==> src/rtl/acoustics_pkg.sv <==
// rtl/acoustics_pkg.sv - shared types and constants for the hydrophone sampling path
package acoustics_pkg;

  typedef enum logic [1:0] {
    IDLE    = 2'd0,
    WAIT    = 2'd1,
    CAPTURE = 2'd2,
    EMIT    = 2'd3
  } sched_state_e;

  localparam int N_CH_DEFAULT     = 4;
  localparam int ADC_DATA_W       = 12;
  localparam int ADC_FRAME_CYCLES = 18;
  localparam int FRAME_TS_W       = 32;

  // Frame layout for the default configuration; the flat frame bus uses the same order.
  typedef struct packed {
    logic [N_CH_DEFAULT-1:0]            missing;
    logic [FRAME_TS_W-1:0]              ts;
    logic [N_CH_DEFAULT*ADC_DATA_W-1:0] data;
  } frame_t;

endpackage

==> src/rtl/sample_frame_reg.sv <==
// rtl/sample_frame_reg.sv - single-entry valid/ready frame register, drops new frames when full
module sample_frame_reg #(
  parameter int W = 84
) (
  input  logic         clk,
  input  logic         reset_n,
  input  logic         s_tvalid,
  input  logic [W-1:0] s_tdata,
  output logic         m_tvalid,
  input  logic         m_tready,
  output logic [W-1:0] m_tdata,
  output logic         drop
);

  // Load when empty or draining this cycle; otherwise hold the pending frame untouched.
  always_ff @(posedge clk) begin
    if (!reset_n) begin
      m_tvalid <= 1'b0;
      m_tdata  <= '0;
    end else if (s_tvalid && (!m_tvalid || m_tready)) begin
      m_tvalid <= 1'b1;
      m_tdata  <= s_tdata;
    end else if (m_tready) begin
      m_tvalid <= 1'b0;
    end
  end

  // A new frame arriving against a stalled full register is lost.
  assign drop = s_tvalid & m_tvalid & ~m_tready;

endmodule

==> src/rtl/adc_sample_scheduler.sv <==
// rtl/adc_sample_scheduler.sv - periodic ADC capture sequencer with timestamped frame output
module adc_sample_scheduler
  import acoustics_pkg::*;
#(
  parameter int N_CH       = N_CH_DEFAULT,
  parameter int DATA_W     = ADC_DATA_W,
  parameter int SAMPLE_DIV = 100,
  parameter int TIMEOUT    = 40,
  parameter int TS_W       = 32
) (
  input  logic                   clk,
  input  logic                   reset_n,
  input  logic                   run,
  output logic [N_CH-1:0]        adc_enable,
  input  logic [N_CH*DATA_W-1:0] adc_data,
  input  logic [N_CH-1:0]        adc_valid,
  output logic                   frame_valid,
  input  logic                   frame_ready,
  output logic [N_CH*DATA_W-1:0] frame_data,
  output logic [TS_W-1:0]        frame_ts,
  output logic [N_CH-1:0]        frame_missing,
  output logic                   overrun,
  input  logic                   overrun_clr,
  output logic                   busy
);

  localparam int DIV_W   = (SAMPLE_DIV > 1) ? $clog2(SAMPLE_DIV) : 1;
  localparam int TMO_W   = (TIMEOUT > 1) ? $clog2(TIMEOUT) : 1;
  localparam int FRAME_W = N_CH + TS_W + N_CH*DATA_W;

  sched_state_e           state;
  logic [TS_W-1:0]        ts_cnt;
  logic [TS_W-1:0]        ts_hold;
  logic [DIV_W-1:0]       div_cnt;
  logic [TMO_W-1:0]       tmo_cnt;
  logic [N_CH-1:0]        done;
  logic [N_CH-1:0]        capt;
  logic [N_CH*DATA_W-1:0] sample;
  logic [N_CH*DATA_W-1:0] masked;
  logic                   tick;
  logic                   frame_drop;

  assign tick = run && (div_cnt == DIV_W'(SAMPLE_DIV - 1));
  assign capt = adc_valid & ~done & {N_CH{state == CAPTURE}};

  // Combinational on adc_valid so a driver freezes in the very cycle it reports its sample.
  assign adc_enable = {N_CH{state == CAPTURE}} & ~done & ~adc_valid;
  assign busy       = (state != IDLE);

  // Free-running timestamp base, independent of run.
  always_ff @(posedge clk) begin
    if (!reset_n) ts_cnt <= '0;
    else          ts_cnt <= ts_cnt + 1'b1;
  end

  // Sample period counter, parked at 0 whenever scheduling is disabled.
  always_ff @(posedge clk) begin
    if (!reset_n || !run)                     div_cnt <= '0;
    else if (div_cnt == DIV_W'(SAMPLE_DIV-1)) div_cnt <= '0;
    else                                      div_cnt <= div_cnt + 1'b1;
  end

  // Scheduler FSM with per-channel capture latches and timeout counter.
  always_ff @(posedge clk) begin
    if (!reset_n) begin
      state   <= IDLE;
      ts_hold <= '0;
      tmo_cnt <= '0;
      done    <= '0;
      sample  <= '0;
    end else begin
      for (int i = 0; i < N_CH; i++) begin
        if (capt[i]) sample[i*DATA_W +: DATA_W] <= adc_data[i*DATA_W +: DATA_W];
      end
      case (state)
        IDLE: begin
          if (run) state <= WAIT;
        end
        WAIT: begin
          if (tick) begin
            state   <= CAPTURE;
            ts_hold <= ts_cnt;
            done    <= '0;
            tmo_cnt <= '0;
          end else if (!run) begin
            state <= IDLE;
          end
        end
        CAPTURE: begin
          done    <= done | capt;
          tmo_cnt <= tmo_cnt + 1'b1;
          if ((&(done | capt)) || (tmo_cnt == TMO_W'(TIMEOUT - 1))) state <= EMIT;
        end
        EMIT: begin
          state <= run ? WAIT : IDLE;
        end
        default: state <= IDLE;
      endcase
    end
  end

  // Channels that never reported carry a zero sample.
  always_comb begin
    masked = '0;
    for (int i = 0; i < N_CH; i++) begin
      if (done[i]) masked[i*DATA_W +: DATA_W] = sample[i*DATA_W +: DATA_W];
    end
  end

  sample_frame_reg #(
    .W(FRAME_W)
  ) u_frame_reg (
    .clk      (clk),
    .reset_n  (reset_n),
    .s_tvalid (state == EMIT),
    .s_tdata  ({~done, ts_hold, masked}),
    .m_tvalid (frame_valid),
    .m_tready (frame_ready),
    .m_tdata  ({frame_missing, frame_ts, frame_data}),
    .drop     (frame_drop)
  );

  // Sticky loss flag: a dropped frame or a tick outside WAIT; setting beats clearing.
  always_ff @(posedge clk) begin
    if (!reset_n)                              overrun <= 1'b0;
    else if (frame_drop || (tick && state != WAIT)) overrun <= 1'b1;
    else if (overrun_clr)                      overrun <= 1'b0;
  end

endmodule

==> config.mk <==
export PLATFORM = asap7
export DESIGN_NAME = adc_sample_scheduler
export DESIGN_NICKNAME = d
export VERILOG_FILES = /design/src/rtl/acoustics_pkg.sv /design/src/rtl/sample_frame_reg.sv /design/src/rtl/adc_sample_scheduler.sv
export SDC_FILE = /design/constraint.sdc
export NUM_CORES = 1
export LEC_CHECK = 0
export ABC_AREA = 1
export BUFFER_PORTS_ARGS = -buffer_cell BUFx4_ASAP7_75t_R
export CAP_MARGIN = 5
export CORE_MARGIN = 2.5
export CORE_UTILIZATION = 55
export CORNER = BC
export DETAILED_ROUTE_END_ITERATION = 8
export GPL_TIMING_DRIVEN = 1
export PLACE_DENSITY_LB_ADDON = 0.08
export SYNTH_ARGS = -nofsm -noshare
export SYNTH_HDL_FRONTEND = slang
export SYNTH_SLANG_ARGS = --single-unit
export TNS_END_PERCENT = 20
==> constraint.sdc <==
# times in ps, capacitances in fF
create_clock -name clk -period 360 [get_ports clk]
set_clock_uncertainty 20 [all_clocks]
set_input_delay 72 -clock clk [delete_from_list [all_inputs] [get_ports clk]]
set_output_delay 72 -clock clk [all_outputs]
set_load 2 [all_outputs]
==> reports/results.tsv, run 1 <==
stage	metric	value	unit
sta	setup tns final	0	ps
pwr	Leak Pwr	100	nW
routing	Iter 0 DRT Violations	233	
cts	Post-CTS Setup Inserts	0	
routing	post-route DRC violation count	0	
synthesis	synth top area cells	DFFHQNx1, AOI21x1, INVx1, OA211x2, OR4x1	
synthesis	Cell Area, Synth	138	um2
global_routing	first-pass GRT wire length	4.23	mm
die	Die ar.	434	um2
cts	total CTS buffers	26	
worst_setup_path	reg2reg path depth	5	
place	port bufs	147	
die	Die X	20.8	um
routing	routed vias/inst	6.89	
sta	worst-margin pin slew	133	ps
global_routing	largest net degree at the start of global routing	75	
worst_setup_path	startpoint types	flop	
run	Max-Cap Viols	0	
cts	Worst-path clk slew	13	ps
place	Final HPWL DP	1.99	mm
die	Rows	57	
worst_hold_path	HP Class	in -> reg	
final_layout	most frequent cells in the layout	DFFHQNx1, INVx1, BUFx4	
worst_setup_path	crit path max fanout	11	
sta	Final Hold Vio Count	0	
die	Top Ports	148	
final_layout	Final nets	1235	
sta	Achievable Freq	3.06	GHz
final_layout	layout cell share with drive strength beyond 1	29.3	%
final_layout	P&R area growth vs syn	15.6	%
worst_setup_path	RR Endpoint	u_frame_reg.m_tdata[66]	
worst_setup_path	Critical Path End	adc_enable[3]	
final_layout	layout filler cell count	1315	
global_routing	GRT overflow	0	
sta	final setup vio count	0	
global_routing	Total GRT Usage	7.31	%
synthesis	sequential-to-total area share from yosys stat	45.9	%
pwr	VDD IR max	6.75	mV
routing	WL/cell	2.07	um
synthesis	Yosys cell types	26	
cts	clock root cell	BUFx4	
synthesis	Synth Net Count	1117	
sta	Slew Viols, Final	0	
sta	RSZ-0062 raised after global routing	false	
run_status	run status	complete, no violations	
worst_setup_path	reg2reg start	state[0]	
worst_hold_path	Hold Path Stages	3	
final_layout	Antenna diodes	0	
cts	Bufs on Longest Clock Path	3	
worst_setup_path	worst path arrival time	235	ps
cts	Resize count post-CTS	0	
die	die height	20.8	um
routing	DRT Pass-1 Iters	4	
synthesis	post-synth top area share	45.9	%
global_routing	vias in the first global route	8276	
synthesis	Mapped Avg Cell Area	0.130	um2
cts	clock sink total	217	
synthesis	YS warnings	1	
routing	WL final	2.71	mm
cts	Hold Buf Count CTS	0	
die	initial core utilization	56.8	%
sta	period utilization	90.7	%
synthesis	number of synthesized register bits	217	
sta	final hold slack	6.39	ps
final_layout	area of the multi-input gates	60.1	um2
worst_setup_path	Setup crit end kind	primary output	
sta	crit path time final	327	ps
cts	CTS H-Tree Depth	1	
routing	via count	9034	
die	core area	243	um2
worst_setup_path	FF-to-FF setup slack	111	ps
final_layout	commonest non-fill, non-tap cell in the layout	DFFHQNx1	
sta	Max-slew headroom	58.4	%
worst_setup_path	crit path kind	reg -> out	
cts	Worst-Skew Late Latency	71	ps
cts	CTS tree	done	
synthesis	Cells after Synth	1060	
synthesis	area leader, netlist	DFFHQNx1	
final_layout	Reg area	63.3	um2
pwr	PD cells	11500	nW/um2
worst_setup_path	critical path startpoint	state[1]	
place	gp weighted congestion	0.538	
routing	post-route ant nets	0	
worst_setup_path	Req. time, crit path	268	ps
## logic make-up after synthesis
logic type | Yosys count | share of synthesized area, %
buffers and inverters | 269 | 10.5
DFF | 217 | 45.9
AOI/OAI and AO/OA | 297 | 24.2
xor gates and xnor gates | 2 | 0.233
and+or+nand+nor | 275 | 19.1
## flip-flops by register name, indices dropped and copies added (netlist names)
| name | flops |
|---|---|
| div_cnt | 7 |
| done | 4 |
| overrun | 1 |
| sample | 48 |
| state | 2 |
| tmo_cnt | 6 |
| ts_cnt | 32 |
| ts_hold | 32 |
| u_frame_reg.m_tdata | 84 |
| u_frame_reg.m_tvalid | 1 |
## synth_stat cells
cell / n
DFFHQNx1: 217
INVx1: 199
AOI21x1: 81
OA211x2: 64
OR4x1: 58
AO21x1: 56
NOR2x1: 54
NAND2x1: 53
AND2x2: 46
OAI21x1: 46
BUFx2: 45
AND3x1: 36
AO22x1: 36
BUFx3: 16
OA21x2: 14
NAND2x2: 7
NAND3x1: 7
NOR2x2: 7
AND4x1: 4
BUFx6f: 4
BUFx5: 2
INVx2: 2
OR2x2: 2
XOR2x2: 2
BUFx4f: 1
NOR3x1: 1
## metrics by stage
| stage | instances | area [um2] | utilization, % | worst slack, ps | total power [mW] |
|---|---|---|---|---|---|
| detailed placement | 1264 | 152 | 62.5 | 78.2 | 1.01 |
| CTS | 1311 | 159 | 65.6 | 30.2 | 1.83 |
| global placement | 1264 | 152 | 62.5 | 79.5 | 1.01 |
| floorplan | 1060 | 138 | - | 137 | 0.987 |
| global route | 1311 | 159 | 65.6 | 22.2 | 1.86 |
| finish | 1311 | 159 | 65.6 | 33.3 | 1.82 |
## worst min-delay path by stage
stage | from | endpoint
detailed placement | ts_hold[19] | u_frame_reg.m_tdata[67]
global placement | ts_hold[24] | u_frame_reg.m_tdata[72]
global route | overrun_clr | overrun
finish | overrun_clr | overrun
CTS | overrun_clr | overrun
floorplan | ts_hold[0] | ts_hold[0]
## power by group
part	internal (mW)	switching (mW)
registers	0.912	0.00321
logic	0.0315	0.0356
clock network	0.510	0.331
## routing by layer
metal  global-route usage, %  wire length [um]
M2                      16.9              1100
M5                      2.32               141
M6                         0                 0
M3                      14.3              1260
M4                      2.13               216
M7                         0                 0
## area by class of cell
cell class / count / area share (%)
clock inverter: 1 / 0.0641
timing repair buffer: 158 / 10.2
inverter: 201 / 5.55
sequential: 217 / 39.8
multi-input combinational: 574 / 37.7
tap: 114 / 2.09
clock buffer: 46 / 4.58
## critical path: stages (launching register included)
cell and delay (ps):
DFFHQNx1 44, INVx1 18, NAND2x1 11, INVx1 37, AND3x1 29, BUFx4 20
No activity file was read; power rests on OpenSTA's default activity.
==> run 2: changes to the inputs <==
Settings changed: MAX_ROUTING_LAYER set to M5.
==> run 2 against run 1 <==
  * Final cell count is 0.31% lower
  * Global-route usage is 2.3 points higher
  * Wire length hardly changed
  * First-iteration DRC count is 48% higher
  * Design area is 1.0% lower
  * Die area stayed put
  * Setup slack worse by 1.1 ps
  * Critical path depth stayed put
  * Utilization is 0.67 points lower
  * Sequential power hardly changed
  * Largest cell class unchanged
==> reports/results.tsv, run 2 (synthesis results as in run 1) <==
stage	metric	value	unit	change
worst_setup_path	RR Endpoint	u_frame_reg.m_tdata[67]		
worst_setup_path	startpoint types	flop		
cts	Post-CTS Setup Inserts	0		unchanged
sta	crit path time final	328	ps	+1.14 ps
sta	Max-slew headroom	58.0	%	-0.43 points
worst_setup_path	Critical Path End	adc_enable[3]		
run	Max-Cap Viols	0		unchanged
die	core area	243	um2	unchanged
sta	RSZ-0062 raised after global routing	false		
worst_setup_path	Setup crit end kind	primary output		
cts	CTS tree	done		
final_layout	largest registers	u_frame_reg.m_tdata x84, sample x48		
final_layout	P&R area growth vs syn	14.4	%	
worst_setup_path	Req. time, crit path	268	ps	about the same
sta	period utilization	91.1	%	+0.32 points
worst_setup_path	slowest CP cell	DFFHQNx1		
worst_setup_path	crit path max fanout	11		unchanged
worst_setup_path	FF-to-FF setup slack	111	ps	about the same
sta	worst-margin pin slew	134	ps	+1.36 ps
global_routing	Total GRT Usage	9.60	%	+2.3 points
cts	Worst-path clk slew	12	ps	about the same
cts	CTS H-Tree Depth	1		unchanged
final_layout	Biggest register	u_frame_reg.m_tdata		
cts	Resize count post-CTS	0		unchanged
pwr	Power, Total	1.68	mW	-8.1%
worst_setup_path	slowest cell delay on critical path	44	ps	about the same
final_layout	commonest non-fill, non-tap cell in the layout	DFFHQNx1		
pwr	VDD IR max	5.82	mV	-14%
global_routing	vias in the first global route	8422		+1.8%
final_layout	Final Util	64.9	%	-0.67 points
routing	WL final	2.71	mm	about the same
cts	Bufs on Longest Clock Path	3		unchanged
die	Top Ports	148		unchanged
cts	Worst-Skew Late Latency	70	ps	about the same
worst_setup_path	reg2reg start	state[0]		
worst_setup_path	worst path arrival time	236	ps	about the same
routing	post-route ant nets	0		unchanged
routing	M2 Wirelength	1.11	mm	+1.5%
final_layout	layout cell share with drive strength beyond 1	29.1	%	-0.24 points
routing	M4 WL post-DR	205	um	-5.1%
die	Die X	20.8	um	unchanged
worst_setup_path	crit path kind	reg -> out		
sta	Slew Viols, Final	0		unchanged
routing	routed vias/inst	6.89		about the same
cts	clock root cell	BUFx4		
sta	final setup vio count	0		unchanged
cts	clock sink total	217		unchanged
global_routing	first-pass GRT wire length	4.29	mm	+1.3%
routing	via count	9007		-0.30%
final_layout	Final nets	1234		-0.081%
final_layout	Antenna diodes	0		unchanged
sta	Final Hold Vio Count	0		unchanged
place	port bufs	147		unchanged
routing	DRT Pass-1 Iters	3		-1
global_routing	largest net degree at the start of global routing	75		unchanged
cts	total CTS buffers	25		-3.8%
worst_setup_path	reg2reg path depth	5		unchanged
die	initial core utilization	56.8	%	unchanged
worst_hold_path	HP Class	in -> reg		
pwr	PD cells	10600	nW/um2	-7.1%
routing	post-route DRC violation count	0		unchanged
place	gp weighted congestion	0.569		+5.9%
worst_setup_path	Critical Path, Cell by Cell	INVx1 -> NAND2x1 -> INVx1 -> AND3x1 -> BUFx4		
routing	WL/cell	2.07	um	+0.38%
die	die height	20.8	um	unchanged
final_layout	most frequent cells in the layout	DFFHQNx1, INVx1, BUFx4		
pwr	Leak Pwr	98.3	nW	-1.7%
run_status	run status	complete, no violations		
die	Die ar.	434	um2	unchanged
global_routing	GRT overflow	0		unchanged
sta	Achievable Freq	3.05	GHz	-0.35%
sta	final hold slack	8.14	ps	+1.74 ps
worst_setup_path	critical path startpoint	state[1]		
sta	setup tns final	0	ps	unchanged
worst_setup_path	Worst path most repeated cell	INVx1		
routing	Iter 0 DRT Violations	345		+48%
final_layout	max reg flops	84		unchanged
routing	M3 WL	1.24	mm	-1.3%
place	Final HPWL DP	1.97	mm	-1.1%
die	Rows	57		unchanged
cts	Hold Buf Count CTS	0		unchanged
[run 2: per-layer routing]
metal,vias up,part of all wire [%],track usage (%)
M1,3724,-,-
M2,4752,41,17.3
M3,404,46,14.3
M4,127,7.6,1.96
M5,0,5.6,2.37
M6,0,0,-
M7,-,0,-
[run 2: layout make-up]
cell class                 count  area, um2
inverter                     201       8.84
clock buffer                  43       5.77
sequential                   217       63.3
timing repair buffer         158       16.3
tap                          114       3.32
fill                        1361       85.1
multi-input combinational    574       60.1
[run 2: critical path: cells and delay by family, from the launching register on]
kind                   cells  cell delay [ps]
DFF                        1               44
and+or+nand+nor            2               40
buffers and inverters      3               76
[run 2: worst min path at each step]
| stage | from | endpoint | slack (ps) | depth (start not counted) |
|---|---|---|---|---|
| after floorplan | ts_hold[0] | ts_hold[0] | 17 | 1 |
| after CTS | overrun_clr | overrun | 5 | 3 |
| after global routing | overrun_clr | overrun | 3 | 3 |
| after detailed placement | ts_hold[1] | u_frame_reg.m_tdata[49] | 18 | 1 |
| final | overrun_clr | overrun | 8 | 3 |
| after global placement | ts_hold[24] | u_frame_reg.m_tdata[72] | 17 | 1 |
[run 2: power breakdown]
group / switching (mW) / internal, mW / total (mW)
Sequential: 0.00316 / 0.912 / 0.915
Clock: 0.314 / 0.380 / 0.694
Combinational: 0.0356 / 0.0314 / 0.0670
Total: 0.352 / 1.32 / 1.68
[run 2: metrics by stage]
stage	area, um2	instances	setup slack [ps]
finish	158	1307	32.2
global route	158	1307	20.9
CTS	158	1307	30.5
detailed placement	152	1264	78.8
global placement	152	1264	79.2
floorplan	138	1060	137
==> run 3: changes to the inputs <==
Settings changed: CORE_UTILIZATION 55 to 31, GPL_ROUTABILITY_DRIVEN set to 1.
==> run 3 against run 2 <==
  * Final cell count increased by 3.9%
  * Combinational power increased by 0.9%
  * Fmax decreased by 1.8%
  * Sequential share of layout area decreased by 0.67 points
  * Sequential cell count unchanged
  * Design area increased by 1.7%
  * Power increased by 7.0%
  * Via count about the same
  * Global-route usage decreased by 2.5 points
  * Hold slack improved by 1.6 ps
  * Largest cell class unchanged
==> reports/results.tsv, run 3 (synthesis results as in run 1) <==
stage	metric	value	unit	change
routing	Iter 0 DRT Violations	172		-50%
final_layout	P&R area growth vs syn	16.3	%	
worst_setup_path	worst path arrival time	242	ps	+6 ps
sta	RSZ-0062 raised after global routing	false		
cts	CTS H-Tree Depth	1		unchanged
die	Top Ports	148		unchanged
routing	post-route ant nets	0		unchanged
cts	CTS tree	done		
cts	Worst-path clk slew	12	ps	about the same
worst_setup_path	Req. time, crit path	268	ps	about the same
global_routing	largest net degree at the start of global routing	58		-23%
sta	period utilization	92.8	%	+1.7 points
die	core area	437	um2	+80%
worst_setup_path	Critical Path, Cell by Cell	INVx1 -> NAND2x1 -> INVx1 -> AND3x1 -> BUFx4		
global_routing	first-pass GRT wire length	4.79	mm	+12%
sta	crit path time final	334	ps	+6.15 ps
final_layout	largest registers	u_frame_reg.m_tdata x84, sample x48		
final_layout	layout filler cell count	2186		+61%
routing	via count	9010		+0.033%
pwr	VDD IR max	4.38	mV	-25%
worst_setup_path	slowest CP cell	DFFHQNx1		
worst_setup_path	reg2reg path depth	5		unchanged
pwr	PD cells	11200	nW/um2	+5.2%
die	Rows	77		+35%
sta	setup tns final	0	ps	unchanged
pwr	Leak Pwr	99.5	nW	+1.2%
routing	post-route DRC violation count	0		unchanged
global_routing	Total GRT Usage	7.13	%	-2.5 points
global_routing	GRT overflow	0		unchanged
sta	final setup vio count	0		unchanged
worst_setup_path	Worst path most repeated cell	INVx1		
place	Final HPWL DP	2.25	mm	+14%
sta	final hold slack	9.76	ps	+1.62 ps
sta	Max-slew headroom	49.9	%	-8.1 points
final_layout	Final nets	1240		+0.49%
cts	clock root cell	BUFx4		
sta	Achievable Freq	2.99	GHz	-1.8%
worst_setup_path	Buf/Inv on CP	3		unchanged
final_layout	Final Util	36.7	%	-28 points
die	initial core utilization	31.5	%	-25 points
final_layout	most frequent cells in the layout	DFFHQNx1, INVx1, BUFx4		
run_status	run status	complete, no violations		
final_layout	layout cell share with drive strength beyond 1	29.7	%	+0.65 points
worst_hold_path	HP Class	in -> reg		
place	gp weighted congestion	0.562		-1.2%
routing	WL final	3.18	mm	+17%
run	Max-Cap Viols	0		unchanged
place	port bufs	147		unchanged
cts	Worst-Skew Late Latency	75	ps	+5 ps
pwr	Power, Total	1.79	mW	+7.0%
sta	Slew Viols, Final	0		unchanged
routing	WL/cell	2.34	um	+13%
die	Die X	26.1	um	+25%
worst_setup_path	startpoint types	flop		
worst_setup_path	Crit path depth	5		unchanged
cts	Bufs on Longest Clock Path	3		unchanged
cts	total CTS buffers	28		+12%
worst_setup_path	crit path max fanout	11		unchanged
sta	worst setup margin	26.0	ps	-6.15 ps
routing	routed vias/inst	6.63		-3.7%
final_layout	commonest non-fill, non-tap cell in the layout	DFFHQNx1		
place	Place WS	63.0	ps	-15.8 ps
cts	clock sink total	217		unchanged
worst_setup_path	crit path kind	reg -> out		
sta	Final Hold Vio Count	0		unchanged
global_routing	vias in the first global route	8465		+0.51%
sta	worst-margin pin slew	160	ps	+26.0 ps
worst_setup_path	family with the most delay on the worst path	buffers and inverters		
cts	Post-CTS Setup Inserts	0		unchanged
worst_setup_path	slowest cell delay on critical path	44	ps	about the same
final_layout	max reg flops	84		unchanged
routing	DRT Pass-1 Iters	4		+1
worst_hold_path	Hold Path Stages	3		unchanged
final_layout	Biggest register	u_frame_reg.m_tdata		
die	die height	26.1	um	+25%
worst_setup_path	Setup crit end kind	primary output		
final_layout	Antenna diodes	0		unchanged
die	Die ar.	680	um2	+57%
[run 3: cell types whose count changed in the layout (fill, tap and decap cells not counted)]
cell / before / now
BUFx2: 11 / 15
BUFx12: 0 / 2
BUFx8: 22 / 26
BUFx6f: 5 / 4
BUFx3: 6 / 8
[run 3: worst paths after layout]
kind               start                       to  slack [ps]
max             state[1]            adc_enable[2]          26
min              reset_n              ts_hold[24]          10
max reg2reg     state[0]  u_frame_reg.m_tdata[56]         104
min reg2reg  ts_hold[10]  u_frame_reg.m_tdata[58]          14
[run 3: tightest hold or removal path: stages]
cell and delay (ps):
BUFx4 26, OAI21x1 9, AOI21x1 6
[run 3: metal layers]
layer	wire length (um)	track usage, %
M2	1460	13.6
M3	1340	9.89
M4	221	1.81
M5	162	1.55
M6	0	-
M7	0	-
[run 3: metrics by stage]
step                      cells  cell area [um2]
final                      1358              160
after global routing       1358              160
after CTS                  1357              160
after detailed placement   1305              153
after global placement     1305              153
after floorplan            1060              138
[run 3: final cells by class]
type                    instances  area [um2]  area share (%)
flip-flops and latches        217        63.3            39.5
multi-input cells             574        60.1            37.5
repair buffers                161        16.4            10.3
inverters                     201        8.84            5.52
clock buffers                  51        7.09            4.42
well taps                     154        4.49            2.80
[run 3: what timing repair did]
action | CTS | global route
endpoints found under the setup margin | 0 | 0
endpoints found under the hold margin | 1 | 1
hold buffers | 1 | 1
gates resized for setup | 0 | 0
[run 3: report_power, final]
group | switching [mW] | leakage, nW | internal [mW]
registers | 0.00310 | 35.8 | 0.913
logic | 0.0368 | 57.9 | 0.0308
clock network | 0.335 | 5.82 | 0.475
total | 0.375 | 99.5 | 1.42
